--- src/rtl/pp_buf_pkg.sv ---
// Shared types and width helpers for the ping-pong bank buffer.
package pp_buf_pkg;

  typedef enum logic [1:0] {
    StEmpty    = 2'd0,
    StFilling  = 2'd1,
    StFull     = 2'd2,
    StDraining = 2'd3
  } bank_state_e;

  function automatic int unsigned bank_w(int unsigned n);
    return (n <= 2) ? 1 : $clog2(n);
  endfunction

  function automatic int unsigned len_w(int unsigned depth);
    return $clog2(depth + 1);
  endfunction

  function automatic int unsigned cnt_w(int unsigned n);
    return $clog2(n + 1);
  endfunction

endpackage

--- src/rtl/pp_bank_mem.sv ---
// One buffer bank: register array with a synchronous write port and an asynchronous read port.
module pp_bank_mem #(
  parameter int unsigned DATA_WIDTH = 8,
  parameter int unsigned DEPTH      = 16,
  localparam int unsigned AW        = $clog2(DEPTH)
) (
  input  logic                  clk,
  input  logic                  we,
  input  logic [AW-1:0]         waddr,
  input  logic [DATA_WIDTH-1:0] wdata,
  input  logic [AW-1:0]         raddr,
  output logic [DATA_WIDTH-1:0] rdata
);

  logic [DATA_WIDTH-1:0] mem_q [DEPTH];

  always_ff @(posedge clk) begin
    if (we) mem_q[waddr] <= wdata;
  end

  assign rdata = mem_q[raddr];

endmodule

--- src/rtl/pp_bank_ctrl.sv ---
// N-bank ping-pong buffer: the writer fills banks in rotation, the reader drains completed
// banks in the same order.
module pp_bank_ctrl
  import pp_buf_pkg::*;
#(
  parameter int unsigned DATA_WIDTH = 8,
  parameter int unsigned DEPTH      = 16,
  parameter int unsigned NUM_BANKS  = 2,
  localparam int unsigned AW        = $clog2(DEPTH),
  localparam int unsigned BW        = bank_w(NUM_BANKS),
  localparam int unsigned LW        = len_w(DEPTH),
  localparam int unsigned CW        = cnt_w(NUM_BANKS)
) (
  input  logic                  clk,
  input  logic                  rst_n,
  input  logic                  wr_valid,
  output logic                  wr_ready,
  input  logic [DATA_WIDTH-1:0] wr_data,
  input  logic                  wr_flush,
  output logic                  rd_valid,
  input  logic                  rd_ready,
  output logic [DATA_WIDTH-1:0] rd_data,
  output logic                  rd_last,
  output logic [LW-1:0]         rd_len,
  output logic [BW-1:0]         wr_bank,
  output logic [BW-1:0]         rd_bank,
  output logic [CW-1:0]         full_cnt
);

  bank_state_e           state_q [NUM_BANKS];
  logic [LW-1:0]         len_q   [NUM_BANKS];
  logic [BW-1:0]         wr_bank_q, rd_bank_q;
  logic [AW-1:0]         wr_addr_q, rd_addr_q;
  logic [CW-1:0]         full_cnt_q;
  logic [DATA_WIDTH-1:0] bank_rdata [NUM_BANKS];

  logic          wr_acc, wr_close, rd_acc, rd_done;
  logic [LW-1:0] wr_len_new, rd_len_cur;
  bank_state_e   wr_state, rd_state;

  always_comb begin
    wr_state = state_q[wr_bank_q];
    rd_state = state_q[rd_bank_q];
    wr_ready = (wr_state == StEmpty) || (wr_state == StFilling);
    rd_valid = (rd_state == StFull) || (rd_state == StDraining);

    wr_acc     = wr_valid && wr_ready;
    wr_len_new = wr_acc ? LW'(wr_addr_q) + LW'(1) : LW'(wr_addr_q);
    // A flush closes the bank only if it holds data, including a word written this cycle.
    wr_close   = (wr_acc && (wr_addr_q == AW'(DEPTH - 1)))
              || (wr_flush && (wr_acc || (wr_state == StFilling)));

    rd_len_cur = len_q[rd_bank_q];
    rd_last    = rd_valid && (LW'(rd_addr_q) == rd_len_cur - LW'(1));
    rd_acc     = rd_valid && rd_ready;
    rd_done    = rd_acc && rd_last;

    rd_data    = rd_valid ? bank_rdata[rd_bank_q] : '0;
    rd_len     = rd_valid ? rd_len_cur : '0;
    wr_bank    = wr_bank_q;
    rd_bank    = rd_bank_q;
    full_cnt   = full_cnt_q;
  end

  always_ff @(posedge clk or negedge rst_n) begin
    if (!rst_n) begin
      for (int i = 0; i < NUM_BANKS; i++) begin
        state_q[i] <= StEmpty;
        len_q[i]   <= '0;
      end
      wr_bank_q  <= '0;
      rd_bank_q  <= '0;
      wr_addr_q  <= '0;
      rd_addr_q  <= '0;
      full_cnt_q <= '0;
    end else begin
      if (wr_acc && (wr_state == StEmpty)) state_q[wr_bank_q] <= StFilling;
      if (wr_close) begin
        state_q[wr_bank_q] <= StFull;
        len_q[wr_bank_q]   <= wr_len_new;
        wr_addr_q          <= '0;
        wr_bank_q          <= (wr_bank_q == BW'(NUM_BANKS - 1)) ? '0 : wr_bank_q + BW'(1);
      end else if (wr_acc) begin
        wr_addr_q <= wr_addr_q + AW'(1);
      end

      // Read and write banks never coincide, so these updates touch a different bank.
      if (rd_acc) begin
        if (rd_last) begin
          state_q[rd_bank_q] <= StEmpty;
          rd_addr_q          <= '0;
          rd_bank_q          <= (rd_bank_q == BW'(NUM_BANKS - 1)) ? '0 : rd_bank_q + BW'(1);
        end else begin
          state_q[rd_bank_q] <= StDraining;
          rd_addr_q          <= rd_addr_q + AW'(1);
        end
      end

      full_cnt_q <= full_cnt_q + CW'(wr_close) - CW'(rd_done);
    end
  end

  for (genvar b = 0; b < NUM_BANKS; b++) begin : g_bank
    pp_bank_mem #(
      .DATA_WIDTH(DATA_WIDTH),
      .DEPTH     (DEPTH)
    ) u_mem (
      .clk  (clk),
      .we   (wr_acc && (wr_bank_q == BW'(b))),
      .waddr(wr_addr_q),
      .wdata(wr_data),
      .raddr(rd_addr_q),
      .rdata(bank_rdata[b])
    );
  end

endmodule

--- config.mk ---
export PLATFORM = ihp-sg13g2
export DESIGN_NAME = pp_bank_ctrl
export DESIGN_NICKNAME = d
export VERILOG_FILES = /design/src/rtl/pp_buf_pkg.sv /design/src/rtl/pp_bank_mem.sv /design/src/rtl/pp_bank_ctrl.sv
export SDC_FILE = /design/constraint.sdc
export NUM_CORES = 1
export LEC_CHECK = 0
export BUFFER_PORTS_ARGS = -buffer_cell sg13g2_buf_2
export CAP_MARGIN = 30
export CELL_PAD_IN_SITES_DETAIL_PLACEMENT = 1
export CELL_PAD_IN_SITES_GLOBAL_PLACEMENT = 1
export CORE_MARGIN = 25
export CORE_UTILIZATION = 40
export CTS_CLUSTER_DIAMETER = 30
export DETAILED_ROUTE_END_ITERATION = 10
export GPL_TIMING_DRIVEN = 0
export PLACE_DENSITY = 0.62
export SETUP_SLACK_MARGIN = 0.3
export SYNTH_ARGS = -nofsm -noshare
export SYNTH_HDL_FRONTEND = slang
export SYNTH_SLANG_ARGS = --single-unit
--- constraint.sdc ---
create_clock -name clk -period 3.3 [get_ports clk]
set_clock_uncertainty 0.1 [all_clocks]
set_input_delay 0.33 -clock clk [delete_from_list [all_inputs] [get_ports clk]]
set_output_delay 0.33 -clock clk [all_outputs]
set_load 0.02 [all_outputs]
--- ihp-sg13g2_excerpts/config.mk ---
# Excerpt of ihp-sg13g2/config.mk
# A value set with ?= is a default, which the design's own settings replace.
export DONT_USE_CELLS += \
sg13g2_lgcp_1 \
sg13g2_sighold \
sg13g2_slgcp_1 \
sg13g2_dfrbp_2
export MIN_ROUTING_LAYER    ?= Metal2
export MAX_ROUTING_LAYER    ?= Metal5
--- ihp-sg13g2_excerpts/tech.lef ---
# Excerpt of ihp-sg13g2/lef/sg13g2_tech.lef
LAYER Metal2
  TYPE ROUTING ;
  DIRECTION VERTICAL ;
  PITCH 0.48 ;
  WIDTH 0.20 ;
END Metal2
LAYER Metal3
  TYPE ROUTING ;
  DIRECTION HORIZONTAL ;
  PITCH 0.42 ;
  WIDTH 0.20 ;
END Metal3
LAYER Metal4
  TYPE ROUTING ;
  DIRECTION VERTICAL ;
  PITCH 0.48 ;
  WIDTH 0.20 ;
END Metal4
LAYER Metal5
  TYPE ROUTING ;
  DIRECTION HORIZONTAL ;
  PITCH 0.42 ;
  WIDTH 0.20 ;
END Metal5
# Excerpt of ihp-sg13g2/lef/sg13g2_stdcell.lef
SITE CoreSite
  CLASS CORE ;
  SIZE 0.48 BY 3.78 ;
END CoreSite
--- ihp-sg13g2_excerpts/setRC.tcl ---
# Excerpt of ihp-sg13g2/setRC.tcl
# kohm/um and pF/um, for estimates until the routed wires are extracted.
set_layer_rc -layer Metal2 -resistance 2.53519E-03 -capacitance 1.69121E-04
set_layer_rc -layer Metal3 -resistance 1.54329E-03 -capacitance 1.82832E-04
set_layer_rc -layer Metal4 -resistance 6.31424E-04 -capacitance 1.66454E-04
set_layer_rc -layer Metal5 -resistance 6.84051E-04 -capacitance 8.57431E-05
set_wire_rc -signal -resistance 2.07259E-03 -capacitance 1.73072E-04
set_wire_rc -clock -resistance 2.48603E-03 -capacitance 1.44812E-04
--- ihp-sg13g2_excerpts/cells.lib ---
/* Parts of the Liberty data used for synthesis and timing (excerpt, values as in the source). It
   holds, for a selection of cell families, the type with the most total area after synthesis of the
   first run. It also covers part of the worst setup path after layout of the first run. Some of
   that path's arcs have their delay table, in full. Where several tables fit an arc's edges, the
   slowest sets its delay; tables that set no delay on this path are left out. Everything else is
   left out. */
/* ihp-sg13g2/lib/sg13g2_stdcell_typ_1p20V_25C.lib */
library (sg13g2_stdcell_typ_1p20V_25C) {
  delay_model : table_lookup;
  capacitive_load_unit (1,pf);
  leakage_power_unit : "1pW";
  time_unit : "1ns";
  voltage_unit : "1V";
  input_threshold_pct_fall : 50;
  input_threshold_pct_rise : 50;
  nom_temperature : 25;
  nom_voltage : 1.2;
  output_threshold_pct_fall : 50;
  output_threshold_pct_rise : 50;
  slew_lower_threshold_pct_fall : 20;
  slew_lower_threshold_pct_rise : 20;
  slew_upper_threshold_pct_fall : 80;
  slew_upper_threshold_pct_rise : 80;
  operating_conditions (sg13g2_stdcell_typ_1p20V_25C) {
    process : 1;
    temperature : 25;
    voltage : 1.2;
  }
  lu_table_template (TIMING_DELAY_7x7ds1) {
    variable_1 : input_net_transition;
    variable_2 : total_output_net_capacitance;
  }
  cell (sg13g2_a21oi_1) {
    area : 9.072;
    cell_leakage_power : 114.477;
    pin (Y) {
      direction : "output";
      function : "!((A1*A2)+B1)";
      max_capacitance : 0.3;
      timing () {
        related_pin : "A1";
        timing_sense : negative_unate;
        timing_type : combinational;
        cell_rise (TIMING_DELAY_7x7ds1) {
          index_1 ("0.0186, 0.0966, 0.174, 0.3294, 0.6408, 1.263, 2.5074");
          index_2 ("0.001, 0.0234, 0.039, 0.0648, 0.108, 0.18, 0.3");
          values ( \
            "0.0469102, 0.178703, 0.268736, 0.417645, 0.666346, 1.08112, 1.77306", \
            "0.0726478, 0.211162, 0.301619, 0.450773, 0.700058, 1.11469, 1.80719", \
            "0.0867366, 0.238452, 0.33006, 0.479457, 0.728737, 1.14493, 1.8359", \
            "0.104241, 0.286579, 0.384197, 0.536899, 0.787412, 1.20277, 1.8944", \
            "0.123357, 0.362764, 0.476565, 0.644055, 0.90416, 1.32262, 2.015", \
            "0.142695, 0.469674, 0.613915, 0.814119, 1.10644, 1.5496, 2.25152", \
            "0.167298, 0.610371, 0.806202, 1.06678, 1.42268, 1.93598, 2.69387" \
          );
        }
      }
    }
    pin (A1) {
      direction : "input";
      capacitance : 0.00301392;
    }
    pin (A2) {
      direction : "input";
      capacitance : 0.00304949;
    }
    pin (B1) {
      direction : "input";
      capacitance : 0.00287829;
    }
  }
  cell (sg13g2_buf_1) {
    area : 7.2576;
    cell_leakage_power : 110.317;
    pin (X) {
      direction : "output";
      function : "A";
      max_capacitance : 0.3;
    }
    pin (A) {
      direction : "input";
      capacitance : 0.00226339;
    }
  }
  cell (sg13g2_dfrbpq_1) {
    area : 48.9888;
    cell_leakage_power : 510.516;
    pin (Q) {
      direction : "output";
      function : "IQ";
      max_capacitance : 0.3;
    }
    pin (CLK) {
      direction : "input";
      capacitance : 0.00276968;
    }
    pin (D) {
      direction : "input";
      capacitance : 0.00141962;
    }
    pin (RESET_B) {
      direction : "input";
      capacitance : 0.00508666;
    }
    ff (IQ,IQN) {
      clear : "RESET_B'";
      clocked_on : "CLK";
      next_state : "D";
    }
  }
  cell (sg13g2_mux2_1) {
    area : 18.144;
    cell_leakage_power : 246.339;
    pin (X) {
      direction : "output";
      function : "(!S*A0)+(S*A1)";
      max_capacitance : 0.3;
    }
    pin (A0) {
      direction : "input";
      capacitance : 0.00278055;
    }
    pin (A1) {
      direction : "input";
      capacitance : 0.00288461;
    }
    pin (S) {
      direction : "input";
      capacitance : 0.00505031;
    }
  }
  cell (sg13g2_mux4_1) {
    area : 38.1024;
    pin (X) {
      direction : "output";
      function : "(A0*(!S0*!S1))+(A1*(S0*!S1))+(A2*(!S0*S1))+(A3*(S0*S1))";
      max_capacitance : 0.3;
      timing () {
        related_pin : "S1";
        timing_sense : positive_unate;
        timing_type : combinational;
        when : "(!A1 * A3 * S0)";
        cell_rise (TIMING_DELAY_7x7ds1) {
          index_1 ("0.0186, 0.0966, 0.174, 0.3294, 0.6408, 1.263, 2.5074");
          index_2 ("0.001, 0.0234, 0.039, 0.0648, 0.108, 0.18, 0.3");
          values ( \
            "0.0714862, 0.151422, 0.196118, 0.268271, 0.388302, 0.58796, 0.920707", \
            "0.103251, 0.183296, 0.228265, 0.300632, 0.420646, 0.62035, 0.952918", \
            "0.123719, 0.20492, 0.25008, 0.322731, 0.442776, 0.642655, 0.975288", \
            "0.151927, 0.23645, 0.281738, 0.354364, 0.474943, 0.674875, 1.00739", \
            "0.190877, 0.283406, 0.328524, 0.401289, 0.521714, 0.72145, 1.05466", \
            "0.242441, 0.349965, 0.397112, 0.470307, 0.589741, 0.790534, 1.12287", \
            "0.310828, 0.439547, 0.492397, 0.568034, 0.689024, 0.890243, 1.22302" \
          );
        }
      }
    }
    pin (A0) {
      direction : "input";
      capacitance : 0.0027824;
    }
    pin (A1) {
      direction : "input";
      capacitance : 0.00275974;
    }
    pin (A2) {
      direction : "input";
      capacitance : 0.00278105;
    }
    pin (A3) {
      direction : "input";
      capacitance : 0.00284281;
    }
    pin (S0) {
      direction : "input";
      capacitance : 0.00824878;
    }
    pin (S1) {
      direction : "input";
      capacitance : 0.00501805;
    }
  }
  cell (sg13g2_nor2_1) {
    area : 7.2576;
    cell_leakage_power : 82.9235;
    pin (Y) {
      direction : "output";
      function : "!(A+B)";
      max_capacitance : 0.3;
    }
    pin (A) {
      direction : "input";
      capacitance : 0.00304068;
    }
    pin (B) {
      direction : "input";
      capacitance : 0.00291906;
    }
  }
}
=== Yosys cells after proc, flatten, opt, wreduce, memory -nomap -nowiden ===
Memory sizes are Yosys's and may differ from the RTL's.
Cells that the tools add are included.

* Input bits: 13
* Memory bits (writable): 256
* Memories: 2
* Output and inout port bits: 20
* Logic and storage cells: 93
* Flip-flop bits (word level): 26

* Add/sub/neg operators: 8
* Eq/ne operators: 5
* Bitwise operators: 12
* Mux-type cells: 35
* Reductions and logical operators: 18
* Magnitude comparators: 4

{| class="wikitable"
|+ Memory list
! memory !! words !! bits a word !! read ports !! clocked after Yosys merged registers in !! wr ports !! line !! RTL
|-
| g_bank[0].u_mem.mem_q || 16 || 8 || 1 || 0 || 1 || pp_bank_mem.sv:15 || <nowiki>logic [DATA_WIDTH-1:0] mem_q [DEPTH];</nowiki>
|-
| g_bank[1].u_mem.mem_q || 16 || 8 || 1 || 0 || 1 || pp_bank_mem.sv:15 ||
|}

{| class="wikitable"
|+ Operators with widths
! operator !! number
|-
| $mux 8 || 4
|-
| $mux 5 || 6
|-
| $mux 4 || 7
|-
| $mux 2 || 8
|-
| $logic_and 1x1->1 || 11
|-
| $bwmux 10 || 1
|-
| $add 4x1->4 const B || 2
|-
| $mux 1 || 6
|-
| $add 4x1->5 const B || 1
|-
| $demux 5 s1 || 1
|-
| $eq 4x5->1 || 1
|-
| $sub 5x1->5 const B || 1
|-
| $and 2x2->2 || 2
|-
| $and 4x4->4 || 1
|-
| $demux 2 s1 || 2
|-
| $eq 2x2->1 const B || 2
|-
| $eq 4x4->1 const B || 1
|-
| $ge 2x2->1 const B || 2
|-
| $logic_or 1x1->1 || 4
|-
| $lt 2x1->1 const B || 2
|-
| $not 1->2 || 2
|-
| $not 2->2 || 2
|-
| $not 4->4 || 1
|-
| $or 2x2->2 || 2
|-
| 9 further kinds || 10
|}

=== Logic depth before layout (Yosys ltp) ===
Gate-level depths: netlist of the first run.

* Depth after elaboration: 14
* Mapped depth: 10

=== By module ===
Synthesis of the first run repeated with hierarchy kept, for this count alone.

* Cells, all modules: 956
* Area total of the unflattened synthesis: 24756.2 sq um

{| class="wikitable"
|+ By module, submodules not included
! module !! area an instance (sq um) !! times used !! seq. area each (sq um) !! cells each
|-
| pp_bank_mem (g_bank[1].u_mem) || 10922.1 || 1 || 6270.6 || 386
|-
| pp_bank_mem (g_bank[0].u_mem) || 10913.0 || 1 || 6270.6 || 386
|-
| pp_bank_ctrl || 2921.1 || 1 || 1273.7 || 184
|}

=== Worst setup path after synthesis of the first run ===
OpenSTA, ideal clock, no wires.

* Path type: reg-to-output
* From: register rd_addr_q[2]
* To: output rd_data[0]
* Data required time: 2.870 ns
* Cell stages (with the launch flop): 8
* Path buffers: 3
* Path slack: 1.669 ns
* Arrival: 1.201 ns
* Path through: dfrbpq_1 > buf_2 > buf_4 > buf_2 > mux4_1 > mux4_1 > nand2_1 > a21oi_1

* Longest elaborated chain between the ends: 5

{| class="wikitable"
|+ RTL lines
! element !! line !! RTL
|-
| start: declaration || pp_bank_ctrl.sv:33 || <nowiki>logic [AW-1:0] wr_addr_q, rd_addr_q;</nowiki>
|-
| start signal: assignment || pp_bank_ctrl.sv:95 || <nowiki>rd_addr_q <= rd_addr_q + AW'(1);</nowiki>
|-
| $mem_v2 16x8 || -- ||
|-
| $mux 8 (not written as such) (*) (3 in a row) || pp_bank_ctrl.sv:58 || <nowiki>rd_data = rd_valid ? bank_rdata[rd_bank_q] : '0;</nowiki>
|-
| $mux 8 (*) || pp_bank_ctrl.sv:58 ||
|-
| end: declaration || pp_bank_ctrl.sv:22 || <nowiki>output logic [DATA_WIDTH-1:0] rd_data,</nowiki>
|}

Every way passes the cells marked *; elsewhere a longest branch is shown, timed or not. The select of a mux whose other input is x is not followed.

=== Worst setup path after layout of the first run ===
* From: register rd_addr_q[1]
* To: output rd_data[0]

The elaborated chain is that of the path after synthesis.

=== Cells and area after synthesis of the first run, for the excerpt's cell types ===
{| class="wikitable"
|+ Instances and area
! cell !! number !! total area (sq um)
|-
| dfrbpq_1 || 282 || 13814.8
|-
| mux2_1 || 269 || 4880.7
|-
| mux4_1 || 63 || 2400.5
|-
| buf_1 || 54 || 391.9
|-
| nor2_1 || 44 || 319.3
|-
| a21oi_1 || 31 || 281.2
|-
| other types (31) || 244 || 2537.9
|-
| all cells || 987 || 24626.4
|}

=== Worst setup path after layout of the first run, arc by arc ===
Extracted parasitics: loads include the wires, and delays are computed at the effective capacitance, not at the whole load.

* Path type: reg-to-output
* Launch clock arrival: 0.4061 ns

{| class="wikitable"
|+ Arcs
! cell !! arc !! edges !! input wire delay (ns) !! input transition (ns) !! load (pF) !! cell delay (ns) !! output arrival (ns)
|-
| dfrbpq_1 || CLK -> Q || rise -> rise || 0.0000 || 0.0191 || 0.0100 || 0.1827 || 0.5888
|-
| buf_8 || A -> X || rise -> rise || 0.0001 || 0.0500 || 0.0184 || 0.0779 || 0.6668
|-
| buf_4 || A -> X || rise -> rise || 0.0002 || 0.0239 || 0.0156 || 0.0855 || 0.7525
|-
| buf_2 || A -> X || rise -> rise || 0.0002 || 0.0324 || 0.1010 || 0.2055 || 0.9582
|-
| buf_1 || A -> X || rise -> rise || 0.0021 || 0.2111 || 0.0286 || 0.1928 || 1.1531
|-
| buf_2 || A -> X || rise -> rise || 0.0003 || 0.1235 || 0.0736 || 0.2090 || 1.3624
|-
| buf_1 || A -> X || rise -> rise || 0.0041 || 0.1558 || 0.0436 || 0.2215 || 1.5880
|-
| buf_4 || A -> X || rise -> rise || 0.0004 || 0.1828 || 0.0809 || 0.2107 || 1.7991
|-
| mux4_1 || S1 -> X || rise -> rise || 0.0028 || 0.0995 || 0.0122 || 0.1438 || 1.9458
|-
| nand2_1 || B -> Y || rise -> fall || 0.0003 || 0.0708 || 0.0037 || 0.0639 || 2.0099
|-
| a21oi_1 || A1 -> Y || fall -> rise || 0.0000 || 0.0705 || 0.0244 || 0.2055 || 2.2154
|-
| buf_2 || A -> X || rise -> rise || 0.0009 || 0.2476 || 0.0229 || 0.1699 || 2.3862
|}

* Arrival: 2.3866 ns
* Data required time: 2.8700 ns
* Path slack: 0.4834 ns

==> results of run 1 <==
-- critical path, stage by stage, from the launching register on --
cell	delay [ns]
dfrbpq_1	0.18
buf_8	0.08
buf_4	0.09
buf_2	0.21
buf_1	0.19
buf_2	0.21
buf_1	0.22
buf_4	0.21
mux4_1	0.14
nand2_1	0.06
a21oi_1	0.21
buf_2	0.17
-- per-layer routing --
layer   track usage (%)  wire length, µm
Metal5                0                1
Metal4           0.0529              675
Metal2             21.9            32300
Metal3             14.1            26300
-- state kept, by name (all words and copies together), names as in the netlist --
signal and count:
full_cnt 2, rd_bank 1, g_bank.u_mem.mem_q 256, rd_addr_q 4, len_q 10, wr_bank 1
wr_addr_q 4, state_q 4
-- cell type report --
cell class              count  share of cell area [%]
inverters                  12                   0.221
clock inverters            59                    1.16
multi-input cells         582                    29.5
clock buffers             120                    16.0
repair buffers             88                    2.24
plain buffers             110                    3.15
flip-flops and latches    282                    42.0
tie cells                 256                    5.65
-- through the flow --
| step | hold WS [ns] | instances |
|---|---|---|
| 4_1_cts | 0.0775 | 1509 |
| 2_1_floorplan | 0.163 | 1242 |
| 3_3_place_gp | 0.169 | 1266 |
| 5_1_grt | 0.0795 | 1509 |
| 3_5_place_dp | 0.179 | 1330 |
| 6_report | 0.101 | 1509 |
-- layout by cell type, fill, tap and decap left out, types with 4 or more instances in the layout --
master	instances
tiehi	256
xor2_1	4
buf_2	80
a21oi_1	31
buf_16	113
nand2_1	19
mux2_2	4
and2_1	14
nand2b_1	18
mux2_1	269
nand3_1	7
mux4_1	63
buf_1	100
xnor2_1	10
nor2_1	44
buf_8	11
inv_2	35
a22oi_1	11
o21ai_1	31
dfrbpq_1	282
a21o_1	6
inv_1	35
nor2b_1	15
buf_4	14
nor3_1	12
-- where the power goes --
| part | internal, µW | switching, µW |
|---|---|---|
| registers | 5130 | 136 |
| logic | 1310 | 1290 |
| clock network | 5150 | 1770 |
| total | 11600 | 3190 |
-- worst paths after layout --
path	from	end	slack, ns
worst max-delay path	rd_addr_q[1]$_DFFE_PN0P_	rd_data[0]	0.48
worst min-delay path	wr_data[5]	g_bank[1].u_mem.mem_q[1][5]$_DFFE_PP_	0.10
worst max register to register	rd_bank$_DFFE_PN0P_	full_cnt[1]$_DFF_PN0_	1.34
worst min register to register	full_cnt[1]$_DFF_PN0_	full_cnt[1]$_DFF_PN0_	0.18
max in group asynchronous	rst_n	wr_addr_q[0]$_DFFE_PN0P_	2.31
min in group asynchronous	rst_n	wr_addr_q[2]$_DFFE_PN0P_	0.21
-- synthesized netlist by cell type (11+ instances only) --
cell,count
inv_1,11
a22oi_1,11
nand2b_1,18
a21oi_1,31
nor3_1,12
nor2_1,44
mux2_1,269
buf_2,42
buf_1,54
mux4_1,63
and2_1,14
nor2b_1,15
o21ai_1,31
dfrbpq_1,282
nand2_1,19
-- cells by family after synthesis --
kind of cell	synth area share (%)
flops	56.1
other cells	0.0295
xor+xnor	0.825
simple gates	5.36
compound gates	3.31
buf+inv	4.49
mux	29.9
-- what timing repair did --
item,CTS,global route
hold buffers,0,0
endpoints found under the hold margin,0,0
resized for setup,16,7
pin swaps,0,0
endpoints found under the setup margin,8,6
==> results by group, run 1 <==
Drt
  • # DRC: 0
  • Initial DRT Pass Iterations: 4
  • Routed vias: 8897
  • Starting DRT DRC Count: between 400 and 500
  • Drt wl/cell: between 30 and 40 µm
  • Post-route ant nets: 0
  • WL final: 59.3 mm
  • Vias per inst: 5.90

Finish
  • Antenna diodes: 0
  • Finished Core Util: 54.0%
  • Sequential cell area: 13800 µm²
  • Layout area overhead: 33.5%
  • Layout fillers: between 3000 and 4000
  • Share of post-route cells with drive strength above 1: 17.8%
  • Area of the multi-input gates: between 9000 and 10000 µm²
  • Final Cell Area: between 30000 and 40000 µm²
  • Nets: 1456

Power
  • Power per standard cell area: 450 nW/µm²
  • VDD IR max: roughly 5.3 mV
  • P_leak: roughly 1.9 µW
  • Power Total: 14800 µW

Floorplanning
  • Initial Util: 40.5%
  • Tapcell Cnt: 0
  • Die Width: 298 µm
  • FP Rows: 65
  • Core ar.: 60900 µm²
  • DIE HEIGHT: between 200 and 300 µm
  • # IOs: 33
  • Area of the die: around 89000 µm²

Setup path
  • Critical path class: flip-flop to primary output
  • Critical Path AT: between 2 and 2.5 ns
  • R2R depth: 10
  • CP Max Fanout: 8
  • Req. time, crit path: about 2.9 ns
  • Worst Setup End Kind: primary output
  • Startpoint types: flip-flop

STA
  • F_max: between 300 and 400 MHz
  • Final Hold Fails: 0
  • Worst-Margin Slew: 0.561 ns
  • Worst rel slew slack: between 70% and 80%
  • Final period util: 85.4%
  • Slew Viols, Final: 0
  • Max-fanout violation count: 1
  • Post-route minimum period: roughly 2.8 ns
  • Final worst setup slack: 0.483 ns
  • Final setup vio count: 0
  • Setup TNS Final: 0 ns
  • RSZ-0062 raised after global routing: no

Min path
  • HP Class: primary input to flip-flop
  • Hold path depth: 2

Clock tree
  • Clk pin slew, worst setup/hold paths: 0.02 ns
  • CTS max path bufs: 3
  • Total CTS buffers: roughly 110
  • Root Driver: buf_8
  • Worst skew pair latency: 0.42 ns
  • CTS tree: done
  • H-tree depth: 4
  • Post-CTS Setup Repair Bufs: 0
  • Clk sinks: 282

Yosys
  • Yosys cell types: 37
  • Syn_area_per_cell: around 25 µm²
  • Post-synthesis register bit count: ~280
  • Cells after Synth: 987
  • Synth area leaders: dfrbpq_1 56%, mux2_1 20%, mux4_1 9.7%, buf_1 1.6%, buf_2 1.5%
  • Synth Flop Type: dfrbpq_1
  • Post-synthesis instance area: 24600 µm²
  • Ys Warns: 1
  • Post-synth top area share: 56.1%
  • Yosys top cell by area: dfrbpq_1
  • Sequential-to-total area share from yosys stat: 56.1%

Placed design
  • DP HPWL: 42.8 mm
  • Buffers on Ports: 24
  • Placed cell area: 27200 µm²
  • Placer Congestion: a little under 0.5
  • Dpl ws: 0.249 ns

Global routing
  • Total GRT Usage: a little under 9%
  • GR Overflow Total: 0
  • First-pass GRT wire length: 84.8 mm
  • Largest net degree at the start of global routing: 17
  • Vias in the first global route: 9811
  • Initial antenna violation count: 0

Status
  • Failing checks: fanout limit
  • Outcome: finished, violations left

Flow run
  • Max Cap Violations: 0
Power figures use the tool's default switching activity.
==> run 2, diff against run 1 <==
==> constraint.sdc (replaced) <==
create_clock -name clk -period 2.7 [get_ports clk]
set_clock_uncertainty 0.1 [all_clocks]
set_input_delay 0.27 -clock clk [delete_from_list [all_inputs] [get_ports clk]]
set_output_delay 0.27 -clock clk [all_outputs]
set_load 0.02 [all_outputs]
==> run 2 against run 1 <==
The flow still finishes with violations (fanout limit). Worst setup slack lost 0.057 ns. Combinational power grew 35%. Sequential cell count is the same. Hold slack lost 0.050 ns.
==> results by group, run 2 (same netlist as run 1, synthesis figures left out) <==
Placed design
  • DP HPWL: 42.8 mm
  • Buffers on Ports: 24
  • Dpl ws: -0.291 ns
  • Placer Congestion: 0.480

STA
  • Slew Viols, Final: 0
  • Final Hold Fails: 0
  • F_max: 440 MHz
  • RSZ-0062 raised after global routing: yes
  • Final setup vio count: 0
  • Worst rel slew slack: 79.8%
  • Post-route minimum period: about 2.3 ns
  • Worst-Margin Slew: approximately 0.5 ns
  • Final worst setup slack: 0.426 ns
  • Final period util: 84.2%
  • Max-fanout violation count: 1

Global routing
  • GR Overflow Total: 0
  • Total GRT Usage: 8.83%
  • First-pass GRT wire length: 84.9 mm
  • Largest net degree at the start of global routing: 17
  • Vias in the first global route: 9816
  • Initial antenna violation count: 0

Setup path
  • Slowest-stage cell, CP: mux4_1
  • Critical Path AT: 1.90 ns
  • Crit-path cells: buf_8 > buf_8 > buf_8 > buf_8 > buf_16 > mux4_1 > o21ai_1 > a221oi_1 > a21oi_2 > nor2_2 > buf_8
  • Critical path class: flip-flop to primary output
  • Top cell by count, worst path: buf_8
  • Startpoint types: flip-flop
  • Req. time, crit path: between 2 and 2.5 ns
  • CP peak stage delay: 0.22 ns
  • CP Max Fanout: 8
  • Worst Setup End Kind: primary output

Clock tree
  • Clk pin slew, worst setup/hold paths: 0.02 ns
  • Root Driver: buf_8
  • CTS tree: done
  • Worst skew pair latency: between 0.4 and 0.5 ns
  • CTS max path bufs: 3
  • H-tree depth: 4
  • Total CTS buffers: between 100 and 150
  • Cts hold-fix bufs: 0
  • Post-CTS Setup Repair Bufs: 0
  • Clk sinks: 282

Floorplanning
  • Tapcell Cnt: 0
  • Initial Util: 40.5%
  • FP Rows: 65
  • # IOs: 33
  • DIE HEIGHT: 298 µm
  • Core ar.: 60900 µm²
  • Die Width: 298 µm
  • Area of the die: just under 90000 µm²

Power
  • Combinational Power Share: 19.2%
  • P_leak: 1.89 µW
  • Clock share of power: a little under half
  • Power per standard cell area: ~550 nW/µm²
  • Sequential share of power: a little over a third
  • Sw Share: 21.5%
  • VDD IR max: about 6.4 mV
  • Switch Pwr: 3960 µW
  • Internal Power: ~14000 µW

Finish
  • Layout area overhead: 35.9%
  • Finished Core Util: 55.0%
  • Most frequent cells in the layout: 282 x dfrbpq_1, 269 x mux2_1, 256 x tiehi
  • Biggest register: g_bank.u_mem.mem_q
  • Biggest regs: g_bank.u_mem.mem_q: 256 flops, len_q: 10 flops
  • Nets: 1456
  • Commonest non-fill, non-tap cell in the layout: dfrbpq_1
  • Antenna diodes: 0
  • Max reg flops: 256
  • Share of post-route cells with drive strength above 1: 19.3%
  • Layout fillers: between 3000 and 4000

Drt
  • # DRC: 0
  • WL final: just under 60 mm
  • Routed vias: around 8900
  • Drt wl/cell: ~40 µm
  • Initial DRT Pass Iterations: 4
  • Post-route ant nets: 0
  • Starting DRT DRC Count: 421
  • Vias per inst: 5.88

Status
  • Outcome: finished, violations left
  • Failing checks: fanout limit

Min path
  • HP Class: primary input to flip-flop

Flow run
  • Max Cap Violations: 0
## run 2: cell types whose count changed in the layout (fill, tap and decap cells not counted), moves of 5 or more
cell | previous run | this run
buf_8 | 11 | 36
buf_2 | 80 | 59
a21oi_2 | 0 | 5
buf_1 | 100 | 89
a21oi_1 | 31 | 26
## run 2: worst paths after layout
| check | from | cells after the start | endpoint | slack [ns] |
|---|---|---|---|---|
| max in group asynchronous | rst_n | 4 | wr_addr_q[0]$_DFFE_PN0P_ | 1.76 |
| min in group asynchronous | rst_n | 2 | wr_addr_q[2]$_DFFE_PN0P_ | 0.16 |
| max | rd_addr_q[2]$_DFFE_PN0P_ | 11 | rd_data[3] | 0.43 |
| min reg2reg | full_cnt[1]$_DFF_PN0_ | 1 | full_cnt[1]$_DFF_PN0_ | 0.18 |
| max reg2reg | wr_bank$_DFFE_PN0P_ | 8 | g_bank[0].u_mem.mem_q[15][6]$_DFFE_PP_ | 0.83 |
| min | wr_data[0] | 2 | g_bank[1].u_mem.mem_q[1][0]$_DFFE_PP_ | 0.05 |
## run 2: timing repair
action	CTS	global route
pin swaps	4	8
setup endpoints to repair	10	8
resized for setup	88	20
## run 2: worst max-delay path: cells and delay by family (launching register included)
| kind | cells | cell delay [ns] |
|---|---|---|
| AO/OA/AOI/OAI | 3 | 0.45 |
| multiplexers | 1 | 0.22 |
| buffers and inverters | 6 | 0.55 |
| AND/OR/NAND/NOR | 1 | 0.08 |
| flip-flops | 1 | 0.18 |
## run 2: through the flow
stage | area [µm²] | instances | TNS (ns) | hold slack [ns] | total power [µW]
after floorplan | 26500 | 1242 | 0 | 0.163 | 8590
after global placement | 26700 | 1266 | 0 | 0.169 | 9460
after detailed placement | 27200 | 1330 | -1.40 | 0.179 | 9670
after CTS | 33300 | 1509 | 0 | 0.0175 | 18400
after global routing | 33500 | 1509 | 0 | 0.0194 | 19000
final | 33500 | 1509 | 0 | 0.0518 | 18400
## run 2: power by group through the flow
stage / combinational, µW / sequential, µW / clock [µW]
floorplan: 2150 / 6430 / 0
CTS: 3480 / 6440 / 8490
global placement: 3000 / 6470 / 0
global route: 3780 / 6470 / 8710
finish: 3530 / 6440 / 8460
detailed placement: 3200 / 6470 / 0
## run 2: layout make-up
| cell class | instances | area (µm²) | area share [%] |
|---|---|---|---|
| inverter | 12 | 78.0 | 0.233 |
| buffer | 110 | 1180 | 3.54 |
| clock buffer | 120 | 5270 | 15.7 |
| tie | 256 | 1860 | 5.55 |
| timing repair buffer | 88 | 1130 | 3.38 |
| sequential | 282 | 13800 | 41.3 |
| multi-input combinational | 582 | 9750 | 29.1 |
| clock inverter | 59 | 383 | 1.14 |
## run 2: routing by layer
layer | share of wire, % | wire length [µm] | track usage (%)
Metal2 | 53 | 31600 | 21.9
Metal3 | 45 | 26500 | 14.1
Metal4 | 2.2 | 1300 | 0.125
Metal5 | 0.037 | 22 | 0
